<file path="config.mk">
export PLATFORM = asap7
export DESIGN_NAME = mmio_uart_tx
export DESIGN_NICKNAME = d
export VERILOG_FILES = /design/src/rtl/mmio_pkg.sv /design/src/rtl/byte_fifo.sv /design/src/rtl/mmio_uart_tx.sv
export SDC_FILE = /design/constraint.sdc
export NUM_CORES = 1
export LEC_CHECK = 0
export ABC_CLOCK_PERIOD_IN_PS = 689
export BUFFER_PORTS_ARGS = -buffer_cell BUFx3_ASAP7_75t_R
export CORE_ASPECT_RATIO = 2
export CORE_MARGIN = 1
export CORE_UTILIZATION = 45
export CORNER = TC
export CTS_CLUSTER_DIAMETER = 5
export DETAILED_ROUTE_END_ITERATION = 10
export PLACE_DENSITY = 0.67
export SLEW_MARGIN = 20
export SYNTH_ARGS = -nofsm -noshare
export SYNTH_HDL_FRONTEND = slang
export SYNTH_SLANG_ARGS = --single-unit
export TNS_END_PERCENT = 5
</file>
<file path="constraint.sdc">
# times in ps, capacitances in fF
create_clock -name clk -period 689 [get_ports clk]
set_clock_uncertainty 10 [all_clocks]
set_input_delay 0 -clock clk [delete_from_list [all_inputs] [get_ports clk]]
set_output_delay 0 -clock clk [all_outputs]
set_load 5 [all_outputs]
</file>
<file path="src/rtl/mmio_pkg.sv">
// Shared definitions for the memory-mapped UART transmitter: register
// offsets, STATUS bit positions, FSM state encoding and a divisor helper.
package mmio_pkg;

    // Register offsets relative to the peripheral base address.
    localparam logic [31:0] OFF_TXDATA  = 32'd0;
    localparam logic [31:0] OFF_STATUS  = 32'd4;
    localparam logic [31:0] OFF_DIVISOR = 32'd8;

    // STATUS register bit positions.
    localparam int ST_BUSY_BIT  = 0;
    localparam int ST_EMPTY_BIT = 1;
    localparam int ST_FULL_BIT  = 2;
    localparam int ST_OVF_BIT   = 3;

    // Transmit FSM states.
    typedef enum logic [1:0] {
        IDLE  = 2'd0,
        START = 2'd1,
        DATA  = 2'd2,
        STOP  = 2'd3
    } tx_state_t;

    // A zero bit period would never finish a bit, so it is stored as 1.
    function automatic logic [15:0] sanitize_div(input logic [15:0] d);
        return (d == 16'd0) ? 16'd1 : d;
    endfunction

endpackage

</file>
<file path="src/rtl/byte_fifo.sv">
// Small byte FIFO with combinational head output. Pointers wrap naturally
// (DEPTH is a power of two); full/empty come from an occupancy count.
// A push while full is accepted only when a pop happens in the same cycle.
module byte_fifo #(
    parameter int DEPTH = 4
) (
    input  logic       clk,
    input  logic       reset,
    input  logic       push,
    input  logic       pop,
    input  logic [7:0] din,
    output logic [7:0] dout,
    output logic       full,
    output logic       empty
);

    localparam int AW = $clog2(DEPTH);
    localparam int CW = AW + 1;

    logic [7:0]    mem_r [DEPTH];
    logic [AW-1:0] wr_ptr_r;
    logic [AW-1:0] rd_ptr_r;
    logic [CW-1:0] count_r;
    logic          push_ok_s;
    logic          pop_ok_s;

    assign full      = (count_r == CW'(DEPTH));
    assign empty     = (count_r == CW'(0));
    assign pop_ok_s  = pop & ~empty;
    assign push_ok_s = push & (~full | pop_ok_s);
    assign dout      = mem_r[rd_ptr_r];

    // Storage array: written on every accepted push, no reset needed.
    always_ff @(posedge clk) begin
        if (push_ok_s) begin
            mem_r[wr_ptr_r] <= din;
        end
    end

    // Pointers and occupancy count.
    always_ff @(posedge clk or posedge reset) begin
        if (reset) begin
            wr_ptr_r <= AW'(0);
            rd_ptr_r <= AW'(0);
            count_r  <= CW'(0);
        end else begin
            if (push_ok_s) begin
                wr_ptr_r <= wr_ptr_r + AW'(1);
            end else begin
                wr_ptr_r <= wr_ptr_r;
            end
            if (pop_ok_s) begin
                rd_ptr_r <= rd_ptr_r + AW'(1);
            end else begin
                rd_ptr_r <= rd_ptr_r;
            end
            case ({push_ok_s, pop_ok_s})
                2'b10:   count_r <= count_r + CW'(1);
                2'b01:   count_r <= count_r - CW'(1);
                default: count_r <= count_r;
            endcase
        end
    end

endmodule

</file>
<file path="src/rtl/mmio_uart_tx.sv">
// Memory-mapped 8N1 serial transmitter. CPU stores to TXDATA are queued in
// a byte FIFO and shifted out LSB first; STATUS and DIVISOR are readable.
module mmio_uart_tx
    import mmio_pkg::*;
#(
    parameter int          n         = 32,
    parameter int          DEPTH     = 4,
    parameter logic [31:0] BASE      = 32'h0000_0100,
    parameter int          DIV_RESET = 16
) (
    input  logic         clk,
    input  logic         reset,
    input  logic         memWrite,
    input  logic [n-1:0] dataAddr,
    input  logic [n-1:0] writeData,
    output logic [n-1:0] readData,
    output logic         txd,
    output logic         txBusy
);

    localparam logic [n-1:0] ADDR_TX  = n'(BASE + OFF_TXDATA);
    localparam logic [n-1:0] ADDR_ST  = n'(BASE + OFF_STATUS);
    localparam logic [n-1:0] ADDR_DIV = n'(BASE + OFF_DIVISOR);
    localparam logic [15:0]  DIV_RST_V = 16'(DIV_RESET);

    logic        sel_tx_s;
    logic        sel_st_s;
    logic        sel_div_s;
    logic [15:0] divisor_r;
    logic        overflow_r;

    logic [7:0]  fifo_dout_s;
    logic        full_s;
    logic        empty_s;
    logic        pop_s;
    logic        busy_s;

    tx_state_t   state_r;
    tx_state_t   state_next_s;
    logic [15:0] timer_r;
    logic [15:0] timer_next_s;
    logic [2:0]  bit_cnt_r;
    logic [2:0]  bit_cnt_next_s;
    logic [7:0]  shift_r;
    logic [7:0]  shift_next_s;
    logic [15:0] frame_div_r;
    logic [15:0] frame_div_next_s;
    logic        bit_done_s;
    logic        txd_r;
    logic        txd_next_s;
    logic        unused_wdata_s;

    assign sel_tx_s   = memWrite & (dataAddr == ADDR_TX);
    assign sel_st_s   = memWrite & (dataAddr == ADDR_ST);
    assign sel_div_s  = memWrite & (dataAddr == ADDR_DIV);
    assign busy_s     = (state_r != IDLE) | ~empty_s;
    assign bit_done_s = (timer_r == (frame_div_r - 16'd1));
    assign txd        = txd_r;
    assign txBusy     = busy_s;
    assign unused_wdata_s = ^writeData[n-1:16];

    byte_fifo #(
        .DEPTH (DEPTH)
    ) u_fifo (
        .clk   (clk),
        .reset (reset),
        .push  (sel_tx_s),
        .pop   (pop_s),
        .din   (writeData[7:0]),
        .dout  (fifo_dout_s),
        .full  (full_s),
        .empty (empty_s)
    );

    // Divisor register and sticky overflow flag.
    always_ff @(posedge clk or posedge reset) begin
        if (reset) begin
            divisor_r  <= DIV_RST_V;
            overflow_r <= 1'b0;
        end else begin
            if (sel_div_s) begin
                divisor_r <= sanitize_div(writeData[15:0]);
            end else begin
                divisor_r <= divisor_r;
            end
            if (sel_tx_s & full_s & ~pop_s) begin
                overflow_r <= 1'b1;
            end else if (sel_st_s & writeData[ST_OVF_BIT]) begin
                overflow_r <= 1'b0;
            end else begin
                overflow_r <= overflow_r;
            end
        end
    end

    // Combinational register readback; reads have no side effects.
    always_comb begin
        readData = '0;
        if (dataAddr == ADDR_ST) begin
            readData[ST_OVF_BIT]   = overflow_r;
            readData[ST_FULL_BIT]  = full_s;
            readData[ST_EMPTY_BIT] = empty_s;
            readData[ST_BUSY_BIT]  = busy_s;
        end else if (dataAddr == ADDR_DIV) begin
            readData[15:0] = divisor_r;
        end else begin
            readData = '0;
        end
    end

    // FSM state register together with the datapath it sequences.
    always_ff @(posedge clk or posedge reset) begin
        if (reset) begin
            state_r     <= IDLE;
            timer_r     <= 16'd0;
            bit_cnt_r   <= 3'd0;
            shift_r     <= 8'd0;
            frame_div_r <= DIV_RST_V;
            txd_r       <= 1'b1;
        end else begin
            state_r     <= state_next_s;
            timer_r     <= timer_next_s;
            bit_cnt_r   <= bit_cnt_next_s;
            shift_r     <= shift_next_s;
            frame_div_r <= frame_div_next_s;
            txd_r       <= txd_next_s;
        end
    end

    // Next-state logic: bit timer restarts on every state or bit change.
    always_comb begin
        state_next_s     = state_r;
        timer_next_s     = timer_r + 16'd1;
        bit_cnt_next_s   = bit_cnt_r;
        shift_next_s     = shift_r;
        frame_div_next_s = frame_div_r;
        case (state_r)
            IDLE: begin
                timer_next_s   = 16'd0;
                bit_cnt_next_s = 3'd0;
                if (!empty_s) begin
                    state_next_s     = START;
                    shift_next_s     = fifo_dout_s;
                    frame_div_next_s = divisor_r;
                end else begin
                    state_next_s = IDLE;
                end
            end
            START: begin
                if (bit_done_s) begin
                    state_next_s   = DATA;
                    timer_next_s   = 16'd0;
                    bit_cnt_next_s = 3'd0;
                end else begin
                    state_next_s = START;
                end
            end
            DATA: begin
                if (bit_done_s) begin
                    timer_next_s = 16'd0;
                    if (bit_cnt_r == 3'd7) begin
                        state_next_s = STOP;
                    end else begin
                        bit_cnt_next_s = bit_cnt_r + 3'd1;
                        shift_next_s   = {1'b0, shift_r[7:1]};
                    end
                end else begin
                    state_next_s = DATA;
                end
            end
            STOP: begin
                if (bit_done_s) begin
                    state_next_s = IDLE;
                    timer_next_s = 16'd0;
                end else begin
                    state_next_s = STOP;
                end
            end
            default: begin
                state_next_s = IDLE;
                timer_next_s = 16'd0;
            end
        endcase
    end

    // Output logic: FIFO pop strobe and the next serial line level.
    always_comb begin
        pop_s = (state_r == IDLE) & ~empty_s;
        case (state_next_s)
            START:   txd_next_s = 1'b0;
            DATA:    txd_next_s = shift_next_s[0];
            STOP:    txd_next_s = 1'b1;
            IDLE:    txd_next_s = 1'b1;
            default: txd_next_s = 1'b1;
        endcase
    end

endmodule

</file>
<file path="asap7_excerpts/config.mk">
# From asap7/config.mk (excerpt)
# A value set with ?= is a default, which the design's own settings replace.
export DONT_USE_CELLS          = *x1p*_ASAP7* *xp*_ASAP7*
export DONT_USE_CELLS          += SDF* ICG*
export MIN_ROUTING_LAYER       ?= M2
export MIN_CLK_ROUTING_LAYER   ?= M4
export MAX_ROUTING_LAYER       ?= M7
</file>
<file path="asap7_excerpts/tech.lef">
# From asap7/lef/asap7_tech_1x_201209.lef (excerpt)
LAYER M2
  TYPE ROUTING ;
  DIRECTION HORIZONTAL ;
  WIDTH 0.018 ;
  PITCH 0.045 0.036 ;
END M2
LAYER M3
  TYPE ROUTING ;
  DIRECTION VERTICAL ;
  PITCH 0.036 ;
  WIDTH 0.018 ;
END M3
LAYER M4
  TYPE ROUTING ;
  DIRECTION HORIZONTAL ;
  PITCH 0.048 ;
  WIDTH 0.024 ;
END M4
LAYER M5
  TYPE ROUTING ;
  DIRECTION VERTICAL ;
  PITCH 0.048 ;
  WIDTH 0.024 ;
END M5
LAYER M6
  TYPE ROUTING ;
  DIRECTION HORIZONTAL ;
  PITCH 0.064 ;
  WIDTH 0.032 ;
END M6
LAYER M7
  TYPE ROUTING ;
  DIRECTION VERTICAL ;
  PITCH 0.064 ;
  WIDTH 0.032 ;
  TYPE ROUTING ;
  DIRECTION VERTICAL ;
END M7
# From asap7/lef/asap7sc7p5t_28_R_1x_220121a.lef (excerpt)
SITE asap7sc7p5t
  CLASS CORE ;
  SIZE 0.054 BY 0.270 ;
END asap7sc7p5t
</file>
<file path="asap7_excerpts/setRC.tcl">
# From asap7/setRC.tcl (excerpt)
# Resistance in kohm and capacitance in fF, per um of wire. Final timing uses extracted values instead.
set_layer_rc -layer M2 -resistance 4.62311E-02 -capacitance 1.84542E-01
set_layer_rc -layer M3 -resistance 3.63251E-02 -capacitance 1.53955E-01
set_layer_rc -layer M4 -resistance 2.03083E-02 -capacitance 1.89434E-01
set_layer_rc -layer M5 -resistance 1.93005E-02 -capacitance 1.71593E-01
set_layer_rc -layer M6 -resistance 1.18619E-02 -capacitance 1.76146E-01
set_layer_rc -layer M7 -resistance 1.25311E-02 -capacitance 1.47030E-01
set_wire_rc -signal -resistance 3.23151E-02 -capacitance 1.73323E-01
set_wire_rc -clock -resistance 5.13971E-02 -capacitance 1.44549E-01
</file>
<file path="asap7_excerpts/cells.lib">
/* Parts of the Liberty data used for synthesis and timing (excerpt, values as in the source). It
   holds, for a selection of cell families, the type with the most total area after synthesis (run
   1). It also covers part of the worst setup path after synthesis (run 1). Delay tables are given
   for some arcs of that path. Of an arc's conditions, only those that set its delay on the path are
   kept. Further tables are examples, with their first few index points only. Units and nominal
   conditions, the same in each file, are given once. Everything else is left out. */
/* asap7/lib/NLDM/asap7sc7p5t_OA_RVT_TT_nldm_211120.lib.gz */
library (asap7sc7p5t_OA_RVT_TT_nldm_211120) {
  delay_model : table_lookup;
  capacitive_load_unit (1,ff);
  leakage_power_unit : "1pW";
  time_unit : "1ps";
  voltage_unit : "1V";
  nom_temperature : 25;
  nom_voltage : 0.7;
  operating_conditions (PVT_0P7V_25C) {
    process : 1;
    temperature : 25;
    voltage : 0.7;
  }
  cell (OA21x2_ASAP7_75t_R) {
    area : 0.10206;
    leakage_power () {
      value : 177.822;
    }
    pin (Y) {
      direction : output;
      function : "(A1 * B) + (A2 * B)";
      max_capacitance : 92.16;
    }
    pin (A1) {
      direction : input;
      capacitance : 0.554684;
    }
    pin (A2) {
      direction : input;
      capacitance : 0.584891;
    }
    pin (B) {
      direction : input;
      capacitance : 0.572654;
    }
  }
}
/* asap7/lib/NLDM/asap7sc7p5t_SEQ_RVT_TT_nldm_220123.lib */
library (asap7sc7p5t_SEQ_RVT_TT_nldm_220123) {
  power_lut_template (passive_power_template_7x1) {
    variable_1 : input_transition_time;
  }
  cell (DFFASRHQNx1_ASAP7_75t_R) {
    area : 0.37908;
    leakage_power () {
      value : 288.555;
    }
    pin (QN) {
      direction : output;
      function : "IQN";
      max_capacitance : 46.08;
    }
    pin (CLK) {
      direction : input;
      capacitance : 0.462899;
      internal_power () {
        when : "(!D * !RESETN * !SETN * !QN)";
        rise_power (passive_power_template_7x1) {
          index_1 ("5, 10");
          values ( \
            "0.267014, 0.264108" \
          );
        }
      }
    }
    pin (D) {
      direction : input;
      capacitance : 0.561679;
    }
    pin (RESETN) {
      direction : input;
      capacitance : 0.73979;
    }
    pin (SETN) {
      direction : input;
      capacitance : 1.07945;
    }
    ff (IQN,IQNN) {
      clear : "!SETN";
      clocked_on : "CLK";
      next_state : "!D";
      preset : "!RESETN";
    }
  }
}
/* asap7/lib/NLDM/asap7sc7p5t_SIMPLE_RVT_TT_nldm_211120.lib.gz */
library (asap7sc7p5t_SIMPLE_RVT_TT_nldm_211120) {
  lu_table_template (delay_template_7x7_x1) {
    variable_1 : input_net_transition;
    variable_2 : total_output_net_capacitance;
  }
  cell (AND4x1_ASAP7_75t_R) {
    area : 0.10206;
    pin (Y) {
      direction : output;
      function : "(A * B * C * D)";
      max_capacitance : 46.08;
      timing () {
        related_pin : "D";
        timing_sense : positive_unate;
        timing_type : combinational;
        cell_rise (delay_template_7x7_x1) {
          index_1 ("5, 10, 20, 40, 80, 160, 320");
          index_2 ("0.72, 1.44, 2.88, 5.76, 11.52, 23.04, 46.08");
          values ( \
            "29.5886, 33.749, 40.7354, 53.0173, 76.1411, 121.677, 212.504", \
            "30.4969, 34.6569, 41.6379, 53.9234, 77.0467, 122.586, 213.414", \
            "32.0554, 36.2086, 43.1849, 55.4628, 78.6047, 124.145, 214.974", \
            "34.6562, 38.8643, 45.865, 58.1706, 81.3226, 126.866, 217.701", \
            "38.5655, 42.8539, 50.0161, 62.5208, 85.8363, 131.424, 222.226", \
            "44.3207, 48.7929, 56.1568, 68.806, 92.2608, 138.17, 229.015", \
            "52.2976, 57.1565, 64.9363, 77.9742, 101.703, 147.589, 238.849" \
          );
        }
      }
    }
    pin (A) {
      direction : input;
      capacitance : 0.59462;
    }
    pin (B) {
      direction : input;
      capacitance : 0.552521;
    }
    pin (C) {
      direction : input;
      capacitance : 0.549304;
    }
    pin (D) {
      direction : input;
      capacitance : 0.567779;
    }
  }
  cell (NAND2x1_ASAP7_75t_R) {
    area : 0.08748;
    leakage_power () {
      value : 91.2355;
    }
    pin (Y) {
      direction : output;
      function : "(!A) + (!B)";
      max_capacitance : 46.08;
    }
    pin (A) {
      direction : input;
      capacitance : 0.990183;
    }
    pin (B) {
      direction : input;
      capacitance : 0.990331;
    }
  }
  cell (NOR2x1_ASAP7_75t_R) {
    area : 0.08748;
    pin (Y) {
      direction : output;
      function : "(!A * !B)";
      max_capacitance : 46.08;
      timing () {
        related_pin : "B";
        timing_sense : negative_unate;
        timing_type : combinational;
        cell_fall (delay_template_7x7_x1) {
          index_1 ("5, 10, 20, 40, 80, 160, 320");
          index_2 ("0.72, 1.44, 2.88, 5.76, 11.52, 23.04, 46.08");
          values ( \
            "7.43746, 9.9339, 14.7059, 24.0768, 42.7838, 80.1094, 154.764", \
            "9.06089, 11.5417, 16.4448, 25.7787, 44.5342, 81.8424, 156.466", \
            "11.6821, 14.8341, 19.867, 29.299, 48.0189, 85.2409, 159.968", \
            "15.2783, 19.5744, 26.2043, 36.3938, 55.0684, 92.5107, 166.811", \
            "20.1884, 25.9605, 35.1044, 48.7026, 69.7167, 107.044, 181.205", \
            "26.9752, 34.8514, 47.2917, 66.0905, 94.0984, 135.964, 210.14", \
            "36.3657, 47.0843, 63.6853, 89.4632, 127.108, 184.665, 268.804" \
          );
        }
      }
    }
    pin (A) {
      direction : input;
      capacitance : 1.00136;
    }
    pin (B) {
      direction : input;
      capacitance : 1.01718;
    }
  }
  cell (XNOR2x2_ASAP7_75t_R) {
    area : 0.16038;
    leakage_power () {
      value : 236.537;
    }
    pin (Y) {
      direction : output;
      function : "(A * B) + (!A * !B)";
      max_capacitance : 92.16;
      timing () {
        related_pin : "B";
        timing_sense : negative_unate;
        timing_type : combinational;
        when : "!A";
        cell_fall (delay_template_7x7_x1) {
          index_1 ("5, 10, 20, 40, 80, 160, 320");
          index_2 ("1.44, 2.88, 5.76, 11.52, 23.04, 46.08, 92.16");
          values ( \
            "34.1295, 37.7838, 43.7251, 54.0229, 73.1925, 110.789, 185.707", \
            "35.6131, 39.2336, 45.1802, 55.4651, 74.6497, 112.252, 187.178", \
            "38.2382, 41.883, 47.8217, 58.1077, 77.2829, 114.908, 189.825", \
            "42.1618, 45.8018, 51.7357, 62.0223, 81.1895, 118.785, 193.701", \
            "47.7911, 51.4048, 57.3205, 67.564, 86.7248, 124.338, 199.27", \
            "55.7011, 59.3283, 65.2642, 75.5284, 94.6766, 132.29, 207.137", \
            "66.5066, 70.1011, 76.0546, 86.3914, 105.582, 143.169, 218.006" \
          );
        }
      }
    }
    pin (A) {
      direction : input;
      capacitance : 0.972655;
    }
    pin (B) {
      direction : input;
      capacitance : 0.940348;
    }
  }
}
</file>
# [Word level (Yosys, flattened, before mapping)]
# Memory sizes are Yosys's and may differ from the RTL's.
# Index checks and enable logic that the tools add are counted.
[classes] eq_ne=18 shifts=0 addsub=7 n_bitwise=14 magnitude_cmp=0 n_div=0 multipliers=0 n_reduce_logical=14 muxes=26
[op_table] op="equality test 32 x 9 -> 1 bit, second input constant" count=3
[op_table] op="two-way mux 16 bit" count=3
[op_table] op="one-hot mux 16 bit (2 select lines)" count=1
[op_table] op="two-way mux 8 bit" count=3
[op_table] op="adder 16 x 1 -> 16 bit, second input constant" count=1
[op_table] op="equality test 16 bit" count=1
[op_table] op="logical NOT 16 bit" count=1
[op_table] op="one-hot mux 8 bit (2 select lines)" count=1
[op_table] op="subtractor 16 x 1 -> 16 bit, second input constant" count=1
[op_table] op="two-way mux 12 bit" count=1
[op_table] op="equality test 2 bit, second input constant" count=5
[op_table] op="bitwise AND 1 bit" count=9
[op_table] op="two-way mux 3 bit" count=3
[op_table] op="one-hot mux 3 bit (3 select lines)" count=1
[op_table] op="two-way mux 2 bit" count=4
[op_table] op="inequality test 2 bit, second input constant" count=4
[op_table] op="one-hot mux 2 bit (4 select lines)" count=1
[op_table] op="AND reduction 4 bit" count=2
[op_table] op="nonzero test 2 bit" count=4
[op_table] op="adder 3 x 1 -> 3 bit, second input constant" count=2
[op_table] op="equality test 2 x 1 -> 1 bit, second input constant" count=3
[op_table] op="equality test 3 bit, second input constant" count=2
[op_table] op="one-hot mux 3 bit (2 select lines)" count=1
[op_table] op="two-way mux 1 bit" count=5
[op_table] op="12 further kinds" count=17
[word_totals] inputBits=67 rom_bits=0 ff_bits=70 n_memories=1 latch_bits=0 ram_bits=32
[mem_list] name="u_fifo.mem_r" words=4 width=8 read_ports=1 rd_ports_with_merged_regs=0 write_ports=1 line="byte_fifo.sv:20" rtl="logic [7:0] mem_r [DEPTH];"

# [Depth between registers and ports, before layout]
# Gate-level depths: netlist (run 1).
[depth] ltp_word=8 mapped_depth=10

# [Cells and area by module]
# A second synthesis (run 1) with hierarchy kept.
[unflattened] hier_cells=629 area_unflattened_um2=86.926
[modules_own_cells] module="mmio_uart_tx" area_each_um2=58.116 n_inst=1 cells_each=409 seq_area_each_um2=23.882
[modules_own_cells] module="byte_fifo" area_each_um2=28.810 n_inst=1 cells_each=220 seq_area_each_um2=11.985

# [Worst setup path before layout (run 1)]
# OpenSTA, ideal clock, no wires.
[synth_timing] path_type="reg-to-reg" startpoint="reg frame_div_r[2]" endpoint="reg timer_r[14]" path_buffers=1 arrival_ps=401.9 setup_ps=8.0 period_less_slack_ps=419.9 t_required_ps=671.0 path_stages_with_launch=10 slack_ps=269.1 path_cell_list="DFFASRHQNx1 > AND5x2 > AND5x1 > XNOR2x2 > NAND2x1 > AND5x1 > AND4x1 > NOR2x1 > BUFx3 > AND2x2"
[synth_between] elab_chain_len=4
[synth_lines] item="from (decl)" line="mmio_uart_tx.sv:46" rtl="logic [15:0] frame_div_r;"
[synth_lines] item="from (signal assigned)" line="mmio_uart_tx.sv:125" rtl="frame_div_r <= frame_div_next_s;"
[synth_lines] item="subtractor 16 x 1 -> 16 bit" line="mmio_uart_tx.sv:57" rtl="assign bit_done_s = (timer_r == (frame_div_r - 16'd1));"
[synth_lines] item="equality test 16 bit" line="mmio_uart_tx.sv:57"
[synth_lines] item="two-way mux 16 bit" line="mmio_uart_tx.sv:150, mmio_uart_tx.sv:159, mmio_uart_tx.sv:172"
[synth_lines] item="one-hot mux 16 bit (2 select lines)" line="mmio_uart_tx.sv:137" rtl="case (state_r)"
[synth_lines] item="via timer_next_s[14]" line="mmio_uart_tx.sv:41" rtl="logic [15:0] timer_next_s;"
[synth_lines] item="to (signal assigned)" line="mmio_uart_tx.sv:122" rtl="timer_r <= timer_next_s;"
[synth_lines] item="to (decl)" line="mmio_uart_tx.sv:40" rtl="logic [15:0] timer_r;"
# The timed path passes the listed nets, and every way through them passes these cells.
# A chain may end at the register's enable or synchronous reset.

# [Worst setup path in the final report (run 1)]
[layout_timing] startpoint="reg frame_div_r[0]" endpoint="reg timer_r[14]"
# Same word-level chain as after synthesis.

# [The excerpt's cells in the synthesized netlist (run 1)]
[synth_cells_by_type] cell_type="DFFASRHQNx1" count=70 total_area_um2=26.536
[synth_cells_by_type] cell_type="NAND2x1" count=93 total_area_um2=8.136
[synth_cells_by_type] cell_type="OA21x2" count=62 total_area_um2=6.328
[synth_cells_by_type] cell_type="XNOR2x2" count=19 total_area_um2=3.047
[synth_cells_by_type] cell_type="NOR2x1" count=23 total_area_um2=2.012
[synth_cells_by_type] cell_type="AND4x1" count=12 total_area_um2=1.225
[synth_cells_by_type] cell_type="other types (34)" count=354 total_area_um2=39.730
[synth_cells_by_type] cell_type="total" count=633 total_area_um2=87.013

# [Worst setup path after synthesis (run 1), arc by arc]
# OpenSTA, ideal clock, no wires.
[synth_path_start] path_type="reg-to-reg" launch_clock_arrival_ps=0.0
[synth_path_arcs] cell_type="DFFASRHQNx1" pins="CLK->QN" edges="rise->rise" input_transition_ps=0.0 load_fF=5.29 cell_delay_ps=75.1
[synth_path_arcs] cell_type="AND5x2" pins="C->Y" edges="rise->rise" input_transition_ps=59.3 load_fF=2.98 cell_delay_ps=51.6
[synth_path_arcs] cell_type="AND5x1" pins="C->Y" edges="rise->rise" input_transition_ps=24.0 load_fF=3.11 cell_delay_ps=52.0
[synth_path_arcs] cell_type="XNOR2x2" pins="B->Y" edges="rise->fall" input_transition_ps=37.0 load_fF=1.52 cell_delay_ps=41.8
[synth_path_arcs] cell_type="NAND2x1" pins="B->Y" edges="fall->rise" input_transition_ps=12.7 load_fF=2.04 cell_delay_ps=16.6
[synth_path_arcs] cell_type="AND5x1" pins="A->Y" edges="rise->rise" input_transition_ps=30.8 load_fF=0.57 cell_delay_ps=40.1
[synth_path_arcs] cell_type="AND4x1" pins="D->Y" edges="rise->rise" input_transition_ps=15.6 load_fF=2.56 cell_delay_ps=41.0
[synth_path_arcs] cell_type="NOR2x1" pins="B->Y" edges="rise->fall" input_transition_ps=31.5 load_fF=4.17 cell_delay_ps=27.9
[synth_path_arcs] cell_type="BUFx3" pins="A->Y" edges="fall->fall" input_transition_ps=35.0 load_fF=5.89 cell_delay_ps=33.0
[synth_path_arcs] cell_type="AND2x2" pins="A->Y" edges="fall->fall" input_transition_ps=18.3 load_fF=0.56 cell_delay_ps=22.9
[synth_path_end] arrival_ps=401.9 t_required_ps=671.0 slack_ps=269.1

==> results.json, run 1 <==
{
  "outcome": "complete, no violations",
  "fin_tns_setup_ps": 0,
  "wl_per_cell_microns": 1.97,
  "ir_worst_vdd_v": 0.00144,
  "leakagePower_nw": 97.0,
  "relSlewSlack_pct": 37.0,
  "cts_setup_buffers": 0,
  "synthCells": 633,
  "routabilityCongestion": 0.594,
  "cp.arrival_ps": 531,
  "finalCritPeriodShare_pct": 69.4,
  "fmax_ghz": 2.09,
  "drtIter0Drc": 146,
  "grt_pass1_wl_microns": 3060,
  "grt_max_degree": 42,
  "hp-class": "input pin to asynchronous set/reset pin",
  "setup_violations": 0,
  "grt_setup_unrepaired": "false",
  "root_buffer": "BUFx4",
  "ys_types": 40,
  "p_int_w": 0.000208,
  "rows": 72,
  "powerDensity_mw_per_mm2": 2670,
  "core_sq_um": 190,
  "wl_microns": 1940,
  "crit_top_cell": "AND5x1",
  "io_buffers": 68,
  "seqPwrFrac_pct": 50.1,
  "layout.nets": 902,
  "synthTopCellsByArea": "DFFASRHQNx1 (30%), DFFHQNx1 (11%), NAND2x1 (9.3%)",
  "drv_cap": 0,
  "io_pins": 101,
  "dp.cells": 884,
  "die_w_microns": 11.8,
  "routed_via_density": 6.61,
  "ys_ff_latch": 102,
  "remaining_drc_errors": 0,
  "final_max_slew_viol_count": 0,
  "hold_violations": 0,
  "grt_use_total_pct": 9.31,
  "dr_total_vias": 6505,
  "grt_overflow": 0,
  "clk_path_buf_depth": 2,
  "drive_gt1_share_pct": 37.6,
  "min_period_ps": 478,
  "swShare_pct": 26.2,
  "dieHeight_microns": 21.7,
  "synthFlopType": "DFFASRHQNx1",
  "ant_nets": 0,
  "worstSetupPathType": "register to register",
  "synth_area_per_cell_sq_um": 0.137,
  "yosys_warnings": 1,
  "critPathLaunchType": "register",
  "synth_top_area_cell": "DFFASRHQNx1",
  "p_comb_share_pct": 8.8,
  "grt_use_m4_pct": 2.38,
  "slowest_stage": "DFFASRHQNx1",
  "synth_seq_area_share_pct": 41.2,
  "cts_tree": "done",
  "grt_pass1_vias": 6289,
  "critPathRequiredTime_ps": 741,
  "clockPowerShare_pct": 41.1,
  "antennaDiodeCount": 0,
  "synth_area_sq_um": 87.0,
  "gr-usage-m3_pct": 21.5,
  "hpwl_microns": 1400,
  "clkLatencyLatePin_ps": 69,
  "start_util_pct": 45.8,
  "crit_chain": "AND5x2 -> AND5x1 -> XNOR2x2 -> NAND2x1 -> AND5x1 -> AND4x1 -> NOR2x1 -> AND2x2",
  "grt.busiest_layer": "M3",
  "area_growth_pct": 21.6,
  "grt_util_m2_pct": 16.4,
  "drtPass1Iterations": 4,
  "ctsHtreeMaxLevel": 3,
  "clkTransAtPathRegs_ps": 30,
  "numCtsBuffers": 9,
  "synth_top_area_share_pct": 30.5,
  "final_util_pct": 55.7,
  "async_reset_ff_share_pct": 68.6,
  "cpPeakStageDelay_ps": 96,
  "fin_cells": 984,
  "critPathMaxFanout": 16,
  "max_slew.worst_pin.slew_ps": 202,
  "switching_power_w": 0.0000741,
  "end_kind": "register",
  "cts.sinks": 102,
  "die_area_sq_um": 256
}
worst max-delay path, delay by kind of cell (launching register included):
kind          cells  cell delay, ps
flops             1              96
xor+xnor          1              43
simple gates      7             317
power by group through the flow:
stage / sequential, W / combinational, W / clock [W]
after floorplan: 0.000147 / 0.00000977 / 0
after global placement: 0.000147 / 0.0000179 / 0
after detailed placement: 0.000147 / 0.0000181 / 0
after CTS: 0.000142 / 0.0000240 / 0.000117
after global routing: 0.000142 / 0.0000259 / 0.000121
final: 0.000142 / 0.0000248 / 0.000116
metrics by stage:
step | total power (W) | setup WS, ps | instance area, sq um | hold slack, ps
final | 0.000283 | 211 | 106 | 2.77
after global routing | 0.000289 | 198 | 106 | 2.10
after CTS | 0.000283 | 214 | 105 | 1.37
after detailed placement | 0.000165 | 217 | 97.4 | 17.0
after global placement | 0.000165 | 222 | 97.4 | 16.8
after floorplan | 0.000157 | 269 | 90.7 | 0.673
worst paths after layout:
check / from / end / slack, ps / depth (start not counted)
worst max-delay path: frame_div_r[0]$_DFFE_PP0P_ / timer_r[14]$_DFF_PP0_ / 211 / 8
worst min-delay path: reset / bit_cnt_r[0]$_DFFE_PP0P_ / 3 / 5
worst max register to register: frame_div_r[0]$_DFFE_PP0P_ / timer_r[14]$_DFF_PP0_ / 211 / 8
worst min register to register: bit_cnt_r[0]$_DFFE_PP0P_ / bit_cnt_r[0]$_DFFE_PP0P_ / 51 / 1
max in group asynchronous: reset / divisor_r[4]$_DFFE_PP1P_ / 515 / 6
min in group clk: dataAddr[3] / u_fifo.count_r[1]$_DFFE_PP0P_ / 5 / 7
area by class of cell:
cell class                 count  area, sq um
fill                         977         84.2
multi-input combinational    425         44.9
sequential                   102         35.9
timing repair buffer         153         12.3
tap                          144         4.20
tie                           86         3.76
inverter                      58         2.57
clock buffer                  12         1.87
clock inverter                 4        0.292
cells in the mapped netlist, types with 15 or more instances:
cell / count
NAND2x1: 93
DFFASRHQNx1: 70
OA21x2: 62
INVx1: 57
BUFx2: 36
AND3x1: 33
DFFHQNx1: 32
AO21x1: 25
NOR2x1: 23
XNOR2x2: 19
AND2x2: 18
OAI21x1: 17
OA211x2: 16
OR3x1: 15
layer usage:
layer	part of all wire (%)	routed length (microns)
M4	6.9	133
M5	5.8	113
M6	0	0
M2	30	583
M7	0	0
M3	57	1110
cells by family (layout without fill, tap and decap cells):
family,count (synthesis),count (layout),share of synthesized area [%]
fa+ha+maj,1,1,0.151
xor+xnor,29,29,5.36
compound gates,153,153,19.8
flops,102,102,41.2
buf+inv,104,227,7.05
other cells,2,86,0.101
simple gates,242,242,26.3
sequential cells by signal, indices dropped and copies added, names as in the netlist:
register and flops:
bit_cnt_r 3, divisor_r 16, frame_div_r 16, overflow_r 1, shift_r 8, state_r 2
timer_r 16, txd 1, u_fifo.count_r 3, u_fifo.mem_r 32, u_fifo.rd_ptr_r 2, u_fifo.wr_ptr_r 2
repair_timing:
| action | in CTS | in global routing |
|---|---|---|
| resized for setup | 0 | 0 |
| hold endpoints to repair | 95 | 2 |
| hold buffers | 80 | 2 |
cell usage in the layout, fill, tap and decap left out, types with 4 or more instances in the layout:
cell,instances
OR4x1,11
TIEHIx1,70
BUFx4,9
TIELOx1,16
NAND2x1,93
OR5x1,14
BUFx3,69
DFFHQNx1,32
OAI21x1,17
OA211x2,16
NOR2x1,23
BUFx2,83
AO21x1,25
DFFASRHQNx1,70
XNOR2x2,19
AOI21x1,13
AO32x1,6
AND3x1,33
OR2x2,10
AND4x1,12
AND5x1,5
XOR2x2,9
OA21x2,62
INVx1,57
OR3x1,15
AND2x2,18
AO31x2,4
(Power assumes the default switching activity.)
==> run 2, diff against run 1 <==
Settings changed: ABC_AREA set to 1, ABC_CLOCK_PERIOD_IN_PS 689 to 410, PLACE_DENSITY 0.67 to 0.69.
Clock period 689 ps to 410 ps, I/O delays scaled along.
==> run 2 against run 1 <==
Combinational power is 74% higher. Total power is 59% higher. Final area is 14% higher. Non-clock buffer count rose by 29. Synthesized area increased by 13%. Sequential share of layout area shrank 4.2 points. Wire length grew 13%. Sequential cell count is the same. Register-to-register slack worse by 200 ps. Highest routed layer unchanged.
==> results.json, run 2 <==
{
  "synthTopCellsByArea": "DFFASRHQNx1 (27%), OAI21x1 (11%), DFFHQNx1 (9.5%)",
  "critPathMaxFanout": 13,
  "drv_cap": 0,
  "hold_violations": 0,
  "min_period_ps": 401,
  "worstSetupPathType": "register to register",
  "grt_use_total_pct": 9.55,
  "drtPass1Iterations": 3,
  "synth.most_common_cell": "INVx1",
  "layout_common_cells": "INVx1 (127), NOR2x1 (100), BUFx3 (99)",
  "ctsHtreeMaxLevel": 3,
  "synth_top_area_cell": "DFFASRHQNx1",
  "fmax_ghz": 2.49,
  "end_kind": "register",
  "layout.nets": 1096,
  "routabilityCongestion": 0.562,
  "swShare_pct": 29.0,
  "root_buffer": "BUFx4",
  "synthTopCellsByCount": "INVx1 (128), NOR2x1 (100), OAI21x1 (96), NAND2x1 (86)",
  "largest_register": "u_fifo.mem_r",
  "powerDensity_mw_per_mm2": 3730,
  "grt_max_degree": 36,
  "synth_area_sq_um": 98.6,
  "p_int_w": 0.000320,
  "hp-class": "input pin to register",
  "drive_gt1_share_pct": 25.5,
  "max_slew.worst_pin.slew_ps": 193,
  "io_pins": 101,
  "grt_overflow": 0,
  "routed_via_density": 6.15,
  "dr_total_vias": 7311,
  "hold_depth": 6,
  "ys_ff_latch": 102,
  "dieHeight_microns": 22.9,
  "io_buffers": 68,
  "cp.arrival_ps": 442,
  "rows": 77,
  "fin_cells": 1188,
  "critPathLaunchType": "register",
  "synth_area_per_cell_sq_um": 0.124,
  "ys_types": 35,
  "final_max_slew_viol_count": 0,
  "grt.busiest_layer": "M3",
  "switching_power_w": 0.000130,
  "clkTransAtPathRegs_ps": 30,
  "grt_use_m4_pct": 1.78,
  "antennaDiodeCount": 0,
  "ir_worst_vdd_v": 0.00156,
  "synth_top_area_share_pct": 26.9,
  "dp.cells": 1087,
  "remaining_drc_errors": 0,
  "die_w_microns": 12.5,
  "cts.sinks": 102,
  "power.total_w": 0.000450,
  "core_sq_um": 217,
  "synth_seq_area_share_pct": 36.4,
  "setup_violations": 0,
  "register_area_sq_um": 35.9,
  "dp_slack_ps": 6.69,
  "grt_pass1_vias": 7024,
  "final_util_pct": 55.7,
  "outcome": "complete, no violations",
  "seqPwrFrac_pct": 52.5,
  "grt_pass1_wl_microns": 3390,
  "async_reset_ff_share_pct": 68.6,
  "area_growth_pct": 22.4,
  "start_util_pct": 45.5,
  "clk_path_buf_depth": 2,
  "hpwl_microns": 1710,
  "grt_util_m2_pct": 16.7,
  "layout_setup_ws_ps": 8.92,
  "cts_tree": "done",
  "grt_setup_unrepaired": "true",
  "largest_register_ff_count": 32,
  "yosys_warnings": 1,
  "multi_input_area_sq_um": 53.8,
  "final_common_cell": "INVx1",
  "rr_worst_depth": 13,
  "drtIter0Drc": 83,
  "clockPowerShare_pct": 37.9,
  "relSlewSlack_pct": 39.8,
  "finalCritPeriodShare_pct": 97.8,
  "gr-usage-m3_pct": 23.7,
  "p_comb_share_pct": 9.6,
  "critPathRequiredTime_ps": 450,
  "die_area_sq_um": 286,
  "wl_microns": 2190,
  "numCtsBuffers": 9,
  "ant_nets": 0,
  "wl_per_cell_microns": 1.85,
  "fillers": 1233,
  "clkLatencyLatePin_ps": 71,
  "leakagePower_nw": 108,
  "synthFlopType": "DFFASRHQNx1",
  "synthCells": 795
}
==> run 2: cell count changes after synthesis, moves of 12 or more <==
cell / before / now
NOR2x1: 23 / 100
XNOR2x2: 19 / 7
AO21x1: 25 / 70
NAND3x1: 3 / 17
OA211x2: 16 / 0
OAI21x1: 17 / 96
INVx1: 57 / 128
OA21x2: 62 / 12
==> run 2: timing repair <==
action | in CTS | in global routing
endpoints found under the setup margin | 0 | 18
hold buffers | 79 | 0
hold endpoints to repair | 89 | 0
setup buffers | 0 | 5
resized for setup | 0 | 6
==> run 2: logic make-up (layout without fill, tap and decap cells) <==
kind of cell,Yosys count,after routing,synth area share (%)
and+or+nand+nor,290,291,28.5
AOI/OAI and AO/OA,207,207,22.5
buffers and inverters,175,329,9.36
DFF,102,102,36.4
xor gates and xnor gates,19,19,3.11
other,2,86,0.0888
==> run 2: critical path, cell delays in order, from the launching register on <==
cell and delay [ps]:
DFFASRHQNx1 77, NAND2x2 28, NOR2x2 26, BUFx6f 26, NAND3x2 20, XOR2x1 32, NOR2x1 17, NAND2x1 14
NOR2x1 17, NAND2x2 29, NAND2x2 15, INVx2 13, BUFx6f 23, AND3x1 27
==> run 2: routing by layer <==
layer	share of wire, %	wire, microns
M2	30	653
M3	61	1330
M4	5.4	119
M5	3.9	86
M6	0	0
M7	0	0
==> run 2: area by class of cell <==
type                            instances  area share, %
Tap cell                              154           3.72
Clock buffer                           11           1.08
Timing Repair Buffer                  182           12.4
Inverter                              131           4.80
Clock inverter                          5          0.568
Sequential cell                       102           29.7
Tie cell                               86           3.12
Multi-Input combinational cell        517           44.6
==> run 2: metrics by stage <==
step           setup TNS, ps  hold WS (ps)  area (sq um)
2_1_floorplan              0         -2.10           102
3_3_place_gp               0          14.2           112
3_5_place_dp               0          14.4           112
4_1_cts                    0          1.08           120
5_1_grt                -18.0          1.58           121
6_report                   0          6.01           121
==> run 2: power by group through the flow <==
stage                     clock network (W)  registers [W]  logic [W]
after floorplan                           0       0.000246  0.0000200
after global placement                    0       0.000246  0.0000326
after detailed placement                  0       0.000246  0.0000327
after CTS                          0.000172       0.000236  0.0000425
after global routing               0.000180       0.000236  0.0000452
final                              0.000170       0.000236  0.0000432
==> run 2: path summary, 6_finish.rpt <==
check	from	slack (ps)	end
setup reg to reg	frame_div_r[1]$_DFFE_PP0P_	9	timer_r[6]$_DFF_PP0_
hold reg to reg	u_fifo.mem_r[0][7]$_DFFE_PP_	49	u_fifo.mem_r[0][7]$_DFFE_PP_
max in group asynchronous	reset	265	frame_div_r[6]$_DFFE_PP0P_
setup / recovery	frame_div_r[1]$_DFFE_PP0P_	9	timer_r[6]$_DFF_PP0_
hold / removal	writeData[1]	6	u_fifo.mem_r[1][1]$_DFFE_PP_
min in group asynchronous	reset	10	txd$_DFF_PP1_
